===== src/rtl/cpt_dec8.sv =====
// Loadable down-counter with terminal-count pulse and optional auto-reload from the last loaded value.
// Priority per edge: load, terminal count, decrement, hold; never wraps below zero.
module cpt_dec8 #(
  parameter int WIDTH = 8
) (
  input  logic             clk,
  input  logic             reset,
  input  logic             activate,
  input  logic             load,
  input  logic [WIDTH-1:0] init,
  input  logic             reload_en,
  output logic [WIDTH-1:0] cpt,
  output logic             zero,
  output logic             done
);

  localparam logic [WIDTH-1:0] CNT_ZERO = '0;
  localparam logic [WIDTH-1:0] CNT_ONE  = {{(WIDTH-1){1'b0}}, 1'b1};

  logic [WIDTH-1:0] cpt_q, cpt_d;
  logic [WIDTH-1:0] start_q, start_d;
  logic             done_q, done_d;

  always_comb begin
    cpt_d   = cpt_q;
    start_d = start_q;
    done_d  = 1'b0;
    if (load) begin
      cpt_d   = init;
      start_d = init;
    end else if (activate) begin
      if (cpt_q == CNT_ONE) begin
        cpt_d  = CNT_ZERO;
        done_d = 1'b1;
      end else if (cpt_q == CNT_ZERO) begin
        // A zero start value would reload to zero forever, so it simply holds.
        if (reload_en && (start_q != CNT_ZERO)) begin
          cpt_d = start_q;
        end
      end else begin
        cpt_d = cpt_q - CNT_ONE;
      end
    end
  end

  always_ff @(posedge clk or negedge reset) begin
    if (!reset) begin
      cpt_q   <= '0;
      start_q <= '0;
      done_q  <= 1'b0;
    end else begin
      cpt_q   <= cpt_d;
      start_q <= start_d;
      done_q  <= done_d;
    end
  end

  assign cpt  = cpt_q;
  assign zero = (cpt_q == CNT_ZERO);
  assign done = done_q;

endmodule


===== config.mk =====
export PLATFORM = ihp-sg13g2
export DESIGN_NAME = cpt_dec8
export DESIGN_NICKNAME = d
export VERILOG_FILES = /design/src/rtl/cpt_dec8.sv
export SDC_FILE = /design/constraint.sdc
export NUM_CORES = 1
export LEC_CHECK = 0
export BUFFER_PORTS_ARGS = -buffer_cell sg13g2_buf_2
export CAP_MARGIN = 10
export CORE_AREA = 20 20 83 86
export CTS_BUF_LIST = sg13g2_buf_4 sg13g2_buf_8 sg13g2_buf_16
export CTS_CLUSTER_SIZE = 5
export DETAILED_ROUTE_END_ITERATION = 12
export DIE_AREA = 0 0 103 106
export GPL_TIMING_DRIVEN = 1
export PLACE_DENSITY = 0.71
export SYNTH_ARGS = -nofsm -noshare
export SYNTH_HDL_FRONTEND = slang
export SYNTH_SLANG_ARGS = --single-unit

===== constraint.sdc =====
create_clock -name clk -period 1.5 [get_ports clk]
set_clock_uncertainty 0.15 [all_clocks]
set_input_delay 0.075 -clock clk [delete_from_list [all_inputs] [get_ports clk]]
set_output_delay 0.075 -clock clk [all_outputs]
set_load 0.02 [all_outputs]

# --- Word-level counts from Yosys, hierarchy flattened ---
# Cells that the tools add are included.
op_classes:
  n_addsub: 1
  eq_ne: 2
  muxes: 8
  reduce_logical: 5
ops:
  columns: ["cell", "n"]
  rows:
  - ["2-to-1 mux 8 bit", 5]
  - ["== test 8 x 1 -> 1 bit, second input constant", 1]
  - ["logical NOT 8 bit", 1]
  - ["nonzero test 8 bit", 1]
  - ["subtractor 8 x 1 -> 8 bit, second input constant", 1]
  - ["!= test 4 x 2 -> 1 bit, second input constant", 1]
  - ["2-to-1 mux 1 bit", 3]
  - ["AND reduction 2 bit", 1]
  - ["nonzero test 2 bit", 1]
  - ["logical AND 1 bit", 1]
totals:
  regBits: 17
  in_bits: 13
  word_cells: 19

# --- Longest topological paths before layout ---
# Gate-level depths: netlist of run 1.
depth:
  depth_word: 7
  ltp_mapped: 5
  depth_no_buf: 5

# --- Worst setup path before layout of run 1 ---
# No wires, ideal clock.
synth_timing:
  kind: "register to register"
  from: "register cpt_q[0] (netlist: cpt[0])"
  to: "register cpt_q[2] (netlist: cpt[2])"
  arrival_time_ns: 1.183
  path_slack_ns: 0.046
  stages_incl_launch_ff: 6
  period_less_slack_ns: 1.454
  cell_sequence: "dfrbpq_1 or4_1 nor3_2 a21oi_2 mux2_1 mux2_1"
synth_between:
  elab_chain_len: 5
synth_lines:
  columns: ["element", "line_no", "rtl"]
  rows:
  - ["from (decl)", "20", "logic [WIDTH-1:0] cpt_q, cpt_d;"]
  - ["from (signal assigned)", "52", "cpt_q <= cpt_d;"]
  - ["logical NOT 8 bit (*)", null, null]
  - ["via zero", "13", "output logic zero,"]
  - ["2-to-1 mux 8 bit", "35", "end else if (cpt_q == CNT_ZERO) begin"]
  - ["2-to-1 mux 8 bit", "32", "if (cpt_q == CNT_ONE) begin"]
  - ["2-to-1 mux 8 bit", "31", "end else if (activate) begin"]
  - ["2-to-1 mux 8 bit", "28", "if (load) begin"]
# Mark *: on every way through the listed nets, which the timed path passes. The rest lies on a longest branch. The select of a mux whose other input is x is not followed.
# A chain may end at the register's enable or synchronous reset.

# --- Final worst setup path of run 1 ---
layout_timing:
  from: "register cpt_q[1] (netlist: cpt[1])"
  to: "register cpt_q[2] (netlist: cpt[2])"
layout_between:
  elab_chain_len: 5
layout_lines:
  columns: ["element", "line_no"]
  rows:
  - ["subtractor 8 x 1 -> 8 bit / logical NOT 8 bit (equally long branches)", "41, 35"]
  - ["2-to-1 mux 8 bit", "35"]
  - ["2-to-1 mux 8 bit", "32"]
  - ["2-to-1 mux 8 bit", "31"]
  - ["2-to-1 mux 8 bit", "28"]
# Several ways; a longest one is shown, not always the timed one. The select of a mux whose other input is x is not followed.

==> flow_summary.ini, run 1 <==
[routing]
vias_per_cell = 5.70
ant_nets = 0
vias = 815
drtPass1Iterations = 4
wl_per_cell_um = 23.0
first_iter_violations = 35
drcViolationCount = 0
totalWireLength_um = 3290

[layout]
ff_latch_area_um2 = 833
num_antenna_cells = 0
fillers = 218
fin_nets = 155
mostFrequentLayoutCells = buf_2, dfrbpq_1, inv_1
multi_input_area_um2 = 719
synthToLayoutAreaGrowth_pct = 32.1
drive_above_1_share = 0.203
layout_commonest_cell = buf_2

[setup_path]
cp-end-kind = flop
cp.buffers_inverters = 0
path_cells = or4_1 -> nor3_2 -> a21oi_2 -> mux2_1 -> mux2_1
worstSetupPathType = reg -> reg
startpoint_type = flop
cp_slowest_cell = or4_1
critical-path-top-delay-family = simple AND/OR/NAND/NOR gates
worst_path_largest_cell_delay_ns = 0.29
cp_data_arrival_time_ns = 1.30
cp.required_ns = 1.42
crit_fanout = 7
timing.critical_path.mode_cell = mux2_1

[grt]
grt.total_usage = 0.0459
grt_max_degree = 9
antenna_found_initial = 0
grt_pass1_wl_um = 5230
first_global_vias = 840
gr-total-overflow = 0

[floorplanning]
die_area_um2 = 10900
start_util = 0.429
nWellTaps = 0
core.rowCount = 16
ios = 23
coreArea_um2 = 3770
dieWidth_um = 103
die_h_um = 106

[sta]
fin_crit_ns = 1.38
finalHoldViolCount = 0
max_slew_margin = 0.907
max_freq_mhz = 724
period_share = 0.921
drv_fanout = 0
setup-violations-final = 0
drv_slew = 0
tns_ns = 0
setup_slack_ns = 0.118
worst_slew_pin_slew_ns = 0.232
rsz0062_at_grt = false

[power]
power_density_nw_per_um2 = 495
p_leak_nw = 113
vdd_drop_max_mv = 2.76

[synthesis]
yosys_warnings = 1
synth_cells = 96
yosysUniqueCellTypes = 20
yosysSeqAreaShare = 0.514
syn-num-nets = 109
mappedNetlistArea_um2 = 1620
yosys_register_bits = 17
avgSynthCellArea_um2 = 16.9

[placed_design]
hpwl_um = 2580
port_buffers = 22
dp_slack_ns = 0.120
gp_congestion = 0.515

[clock_tree]
cts.sink_count = 17
clk_pin_slew_ns = 0.04
cts-root-buf = buf_4
cts_tree = done
cts.path.max_buffers = 2
cts_max_level = 2
cts_made_buffers = 5
cts_resized = 0
insertion_delay_ns = 0.18

[worst_hold_path]
hp-class = in -> reg

[run_status]
status = completed

[job]
drv_cap = 0
==> cell usage after synthesis <==
cell,n,area (um^2)
nor2_1,7,50.8
nor3_2,1,16.3
inv_1,10,54.4
a22oi_1,5,54.2
nor4_1,1,10.9
dfrbpq_1,17,833
nor3_1,5,45.4
o21ai_1,8,72.6
nand4_1,2,21.8
or3_1,4,50.8
or4_1,3,43.5
nand3_1,5,45.4
a21o_1,1,12.7
a21oi_1,6,54.4
mux2_1,8,145
buf_1,2,14.5
a21oi_2,1,14.5
nand2b_1,1,9.07
nor2b_1,3,27.2
nand2_1,6,43.5
==> through the flow <==
step / hold slack, ns / util / instances / cell area (um^2) / total power, mW
finish: 0.113 / 0.567 / 143 / 2140 / 1.06
CTS: 0.107 / 0.567 / 143 / 2140 / 1.07
global placement: 0.0990 / 0.492 / 123 / 1860 / 0.810
global route: 0.128 / 0.567 / 143 / 2140 / 1.11
detailed placement: 0.0995 / 0.492 / 123 / 1860 / 0.815
floorplan: 0.0220 / - / 96 / 1620 / 0.754
==> registers in the layout, indices dropped and copies added (netlist names) <==
register	count
done	1
start_q	8
cpt	8
==> worst reg2reg max path, stage delays in order (launching register included) <==
cell	delay [ns]
dfrbpq_1	0.22
or4_1	0.29
nor3_2	0.18
a21oi_2	0.16
mux2_1	0.16
mux2_1	0.11
==> report_power, final <==
group          switching, mW  internal, mW  total [mW]
Combinational         0.0701        0.0759       0.146
Sequential            0.0298         0.651       0.681
Clock                  0.105         0.128       0.233
==> cells by family (layout without fill, tap and decap cells) <==
logic type | Yosys count | in the layout | share of synthesized area
flops | 17 | 17 | 0.514
compound gates | 21 | 21 | 0.129
mux | 8 | 8 | 0.0896
simple gates | 38 | 38 | 0.225
buf+inv | 12 | 59 | 0.0426
==> cell type report <==
cell class,instances,area share
repair buffers,41,0.208
inverters,10,0.0254
clock inverters,3,0.00763
flip-flops and latches,17,0.389
multi-input cells,67,0.336
clock buffers,5,0.0339
==> per-layer routing <==
layer	wire (um)	vias to the layer above	GRT usage	part of all wire
Metal3	1320	10	0.0602	0.40
Metal5	0	-	0	0
Metal1	-	450	-	-
Metal4	32	0	0	0.0097
Metal2	1940	355	0.135	0.59
==> timing repair <==
item | in CTS | in global routing
setup buffers | 0 | 0
hold buffers | 12 | 0
endpoints found under the hold margin | 18 | 0
==> path summary, 6_finish.rpt <==
kind | start | to | slack (ns) | cells past startpoint
worst max-delay path | cpt[1] | cpt[2] | 0.12 | 5
worst min-delay path | reload_en | cpt[1] | 0.11 | 5
worst max register to register | cpt[1] | cpt[2] | 0.12 | 5
worst min register to register | start_q[0] | start_q[0] | 0.16 | 2
max in group asynchronous | reset | start_q[2] | 0.64 | 3
min in group asynchronous | reset | start_q[6] | 0.27 | 2
(Power assumes the default switching activity.)
==> run 2, diff against run 1 <==
clock period = 1.67 ns   (was 1.5 ns; I/O delays follow)
==> run 2 against run 1 <==
  * Clock power decreased by 7%
  * Non-clock buffer count unchanged
  * Register-to-register slack got worse by 0.04 ns
  * Utilization unchanged
  * Sequential share of layout area unchanged
  * Combinational power decreased by 11%
  * Worst hold slack improved by 0.0077 ns
  * Critical path type unchanged
  * Total power decreased by 9.6%
  * Largest power group unchanged
  * Cell area unchanged
  * Count of clock-buffer cells in the layout unchanged
  * Fmax decreased by 13%
  * Die area unchanged
==> flow_summary.ini, run 2 (synthesis gave the netlist of run 1 again) <==
[run_status]
status = completed

[layout]
fillers = 200
fin_nets = 155
mostFrequentLayoutCells = buf_2, dfrbpq_1, inv_1
drive_above_1_share = 0.203
num_antenna_cells = 0
synthToLayoutAreaGrowth_pct = 32.1
fin_cells = 143
layout_commonest_cell = buf_2

[clock_tree]
clk_pin_slew_ns = 0.04
cts.path.max_buffers = 2
cts_resized = 0
cts-root-buf = buf_4
cts_tree = done
cts_made_buffers = 5
cts_max_level = 2
insertion_delay_ns = 0.19
cts.sink_count = 17

[routing]
totalWireLength_um = 3250
vias_per_cell = 5.80
wl_per_cell_um = 22.7
drcViolationCount = 0
drtPass1Iterations = 4
first_iter_violations = 91
ant_nets = 0
vias = 829

[grt]
antenna_found_initial = 0
first_global_vias = 832
gr-total-overflow = 0
grt_pass1_wl_um = 5170
grt.total_usage = 0.0444
grt_max_degree = 9

[power]
pwr-share-comb = 0.135
total_power_uw = 958
power_frac_clock = 0.225
switching_share = 0.198
switchingPower_uw = 190
p_int_uw = 769
power_density_nw_per_um2 = 448
sequentialPowerShare = 0.640
p_leak_nw = 116
vdd_drop_max_mv = 1.69

[setup_path]
cp.buffers_inverters = 1
crit_fanout = 7
timing.critical_path.mode_cell = a21oi_1
cp-end-kind = flop
worstSetupPathType = reg -> reg
critical-path-top-delay-family = simple AND/OR/NAND/NOR gates
path_cells = or4_1 -> nor3_2 -> a21oi_2 -> a21oi_1 -> a21oi_1 -> dlygate4sd3_1
cp_slowest_cell = dlygate4sd3_1
cp.required_ns = 1.59
worst_path_largest_cell_delay_ns = 0.38
cp_data_arrival_time_ns = 1.50
startpoint_type = flop
rrSetupSlack_ns = 0.08

[sta]
max_slew_margin = 0.899
setup-violations-final = 0
drv_slew = 0
max_freq_mhz = 630
period_share = 0.951
fin_crit_ns = 1.59
drv_fanout = 0
worst_slew_pin_slew_ns = 0.254
finalHoldViolCount = 0

[placed_design]
port_buffers = 22
hpwl_um = 2490
gp_congestion = 0.517
placed_cells_incl_taps = 122

[floorplanning]
die_area_um2 = 10900
nWellTaps = 0
ios = 23
coreArea_um2 = 3770
core.rowCount = 16
die_h_um = 106
start_util = 0.429
dieWidth_um = 103

[job]
drv_cap = 0

[worst_hold_path]
hp-class = in -> reg
==> run 2: layer usage <==
| metal | part of all wire | track usage | routed length, um | up-vias |
|---|---|---|---|---|
| Metal5 | 0 | 0 | 0 | - |
| Metal4 | 0.021 | 0 | 68 | 0 |
| Metal3 | 0.41 | 0.0662 | 1340 | 18 |
| Metal2 | 0.57 | 0.120 | 1840 | 360 |
| Metal1 | - | - | - | 451 |
==> run 2: layout make-up <==
class / instances / area, um^2 / share of cell area
Clock inverter: 3 / 16.3 / 0.00763
Sequential cell: 17 / 833 / 0.389
Timing Repair Buffer: 41 / 446 / 0.208
Inverter: 10 / 54.4 / 0.0254
Clock buffer: 5 / 72.6 / 0.0339
Multi-Input combinational cell: 67 / 719 / 0.336
==> run 2: repair_timing <==
| item | CTS | global route |
|---|---|---|
| hold buffers | 12 | 0 |
| endpoints found under the setup margin | 0 | 1 |
| setup buffers | 0 | 1 |
| hold endpoints to repair | 18 | 0 |
==> run 2: power by group through the flow <==
stage          Sequential (mW)  Clock [mW]  Combinational (mW)
2_1_floorplan            0.621           0              0.0562
3_3_place_gp             0.617           0               0.110
3_5_place_dp             0.618           0               0.111
4_1_cts                  0.613       0.215               0.130
5_1_grt                  0.618       0.233               0.142
6_report                 0.613       0.216               0.130
==> run 2: worst paths after layout <==
| path | startpoint | endpoint | cells past startpoint |
|---|---|---|---|
| worst max register to register | cpt[2] | cpt[4] | 6 |
| worst min-delay path | reload_en | cpt[1] | 5 |
| worst min register to register | start_q[0] | start_q[0] | 2 |
| max in group asynchronous | reset | cpt[7] | 3 |
| min in group asynchronous | reset | start_q[6] | 2 |
| worst max-delay path | cpt[2] | cpt[4] | 6 |
==> run 2: worst reg2reg max path, delay by kind of cell (launching register included) <==
kind            cells  stage delay (ns)
compound gates      3             0.28
buf+inv             1             0.38
flops               1             0.23
simple gates        2             0.43
==> run 2: stage by stage <==
| stage | hold slack, ns | setup slack [ns] | utilization | area (um^2) | setup TNS (ns) |
|---|---|---|---|---|---|
| global route | 0.144 | -0.00573 | 0.567 | 2140 | -0.00573 |
| global placement | 0.107 | 0.333 | 0.490 | 1850 | 0 |
| floorplan | 0.0305 | 0.216 | - | 1620 | 0 |
| finish | 0.121 | 0.0826 | 0.567 | 2140 | 0 |
| CTS | 0.112 | 0.0379 | 0.565 | 2130 | 0 |
| detailed placement | 0.106 | 0.276 | 0.490 | 1850 | 0 |
==> run 3, diff against run 2 <==
CELL_PAD_IN_SITES_DETAIL_PLACEMENT = 0   (was unset)
CELL_PAD_IN_SITES_GLOBAL_PLACEMENT = 1   (was unset)
PLACE_DENSITY = 0.85   (was 0.71)
==> run 3 against run 2 <==
  * Global-route usage is 0.18 points higher
  * Critical path type unchanged
  * Die area stayed put
  * Register-to-register slack better by 0.13 ns
  * Highest routed layer unchanged
  * Worst setup slack better by 0.13 ns
  * Utilization fell by 1.1 points
  * Non-clock buffer count fell by 3
  * Cell count down 2.1%
  * Total power shrank 1.3%
  * Via count up 2.9%
  * Worst hold slack got worse by 0.094 ns
  * First-iteration DRC count fell by 56%
==> flow_summary.ini, run 3 (synthesis gave the netlist of run 1 again) <==
[grt]
first_global_vias = 840
antenna_found_initial = 0
grt_max_degree = 9
grt_pass1_wl_um = 5400
grt.total_usage = 0.0462
gr-total-overflow = 0

[layout]
fin_area_um2 = 2100
synthToLayoutAreaGrowth_pct = 29.7
drive_above_1_share = 0.207
mostFrequentLayoutCells = buf_2, dfrbpq_1, inv_1
fin_nets = 152
num_antenna_cells = 0
layout_commonest_cell = buf_2
fin_util = 0.557

[worst_hold_path]
hold_start = load
hp-class = in -> reg
whs_path_depth = 4

[clock_tree]
insertion_delay_ns = 0.18
cts.path.max_buffers = 2
clk_pin_slew_ns = 0.04
cts_made_buffers = 5
cts-root-buf = buf_4
cts_resized = 0
cts_tree = done
cts.sink_count = 17
cts_max_level = 2

[power]
switching_share = 0.191
p_int_uw = 765
power_density_nw_per_um2 = 450
pwr-share-comb = 0.133
power_frac_clock = 0.218
sequentialPowerShare = 0.649
p_leak_nw = 116
switchingPower_uw = 181
vdd_drop_max_mv = 2.84

[routing]
totalWireLength_um = 3340
dr_wl_metal4_um = 134
wl_metal3_um = 1360
metal2Wirelength_um = 1850
ant_nets = 0
wl_per_cell_um = 23.9
drcViolationCount = 0
vias_per_cell = 6.09
drtPass1Iterations = 4
vias = 853
first_iter_violations = 40

[sta]
tns_ns = 0
period_share = 0.872
finalHoldViolCount = 0
setup-violations-final = 0
drv_slew = 0
worst_slew_pin_slew_ns = 0.240
drv_fanout = 0
max_freq_mhz = 687
fin_crit_ns = 1.46
max_slew_margin = 0.904
rsz0062_at_grt = false

[setup_path]
path_cells = or4_1 -> nor3_2 -> a21oi_2 -> buf_1 -> a21o_1 -> a22oi_1
cp_data_arrival_time_ns = 1.36
crit_cells = 6
timing.rr.start = cpt[0]
worst_path_largest_cell_delay_ns = 0.29
cp.required_ns = 1.58
critical-path-top-delay-family = simple AND/OR/NAND/NOR gates
crit_path_start = cpt[0]
cp.buffers_inverters = 1
crit_fanout = 8
reg2reg_depth = 6
startpoint_type = flop
cp_slowest_cell = or4_1
cp-end-kind = flop
worstSetupPathType = reg -> reg

[floorplanning]
dieWidth_um = 103
die_h_um = 106
start_util = 0.429
coreArea_um2 = 3770
nWellTaps = 0
die_area_um2 = 10900
core.rowCount = 16
ios = 23

[placed_design]
hpwl_um = 2680
placed_area_um2 = 1850
port_buffers = 22
gp_congestion = 0.513

[run_status]
status = completed

[job]
drv_cap = 0
==> run 3: final timing paths <==
path                       slack, ns         end
min in group asynchronous       0.28      cpt[6]
hold reg to reg                 0.18  start_q[0]
setup reg to reg                0.21      cpt[3]
hold / removal                  0.03      cpt[7]
max in group asynchronous       0.79  start_q[2]
setup / recovery                0.21      cpt[3]
==> run 3: final cells by class <==
cell class / instances / area (um^2)
Sequential cell: 17 / 833
Fill cell: 218 / 1670
Clock buffer: 5 / 72.6
Timing Repair Buffer: 38 / 406
Clock inverter: 3 / 16.3
Inverter: 10 / 54.4
Multi-Input combinational cell: 67 / 719
==> run 3: timing repair <==
action / in CTS / in global routing
hold endpoints to repair: 18 / 0
hold buffers: 10 / 0
setup buffers: 0 / 0
==> run 3: worst min-delay path: stages <==
cell	delay, ns
buf_2	0.07
nor2b_1	0.04
a22oi_1	0.08
nand2_1	0.06
==> run 3: per-layer routing <==
layer | track usage | part of all wire
Metal5 | 0 | 0
Metal4 | 0 | 0.040
Metal3 | 0.0665 | 0.41
Metal2 | 0.128 | 0.55
==> run 3: power groups by stage <==
stage / clock [mW] / sequential [mW] / combinational (mW)
final: 0.207 / 0.614 / 0.125
after global routing: 0.228 / 0.619 / 0.138
after CTS: 0.213 / 0.614 / 0.127
after detailed placement: 0 / 0.619 / 0.113
after global placement: 0 / 0.617 / 0.111
after floorplan: 0 / 0.621 / 0.0562
==> run 3: through the flow <==
step	setup WS (ns)	hold slack [ns]	instances	total power [mW]
floorplan	0.216	0.0305	96	0.678
global placement	0.302	0.106	122	0.727
detailed placement	0.233	0.107	122	0.732
CTS	0.212	0.0238	140	0.954
global route	0.111	0.0369	140	0.985
finish	0.214	0.0267	140	0.946
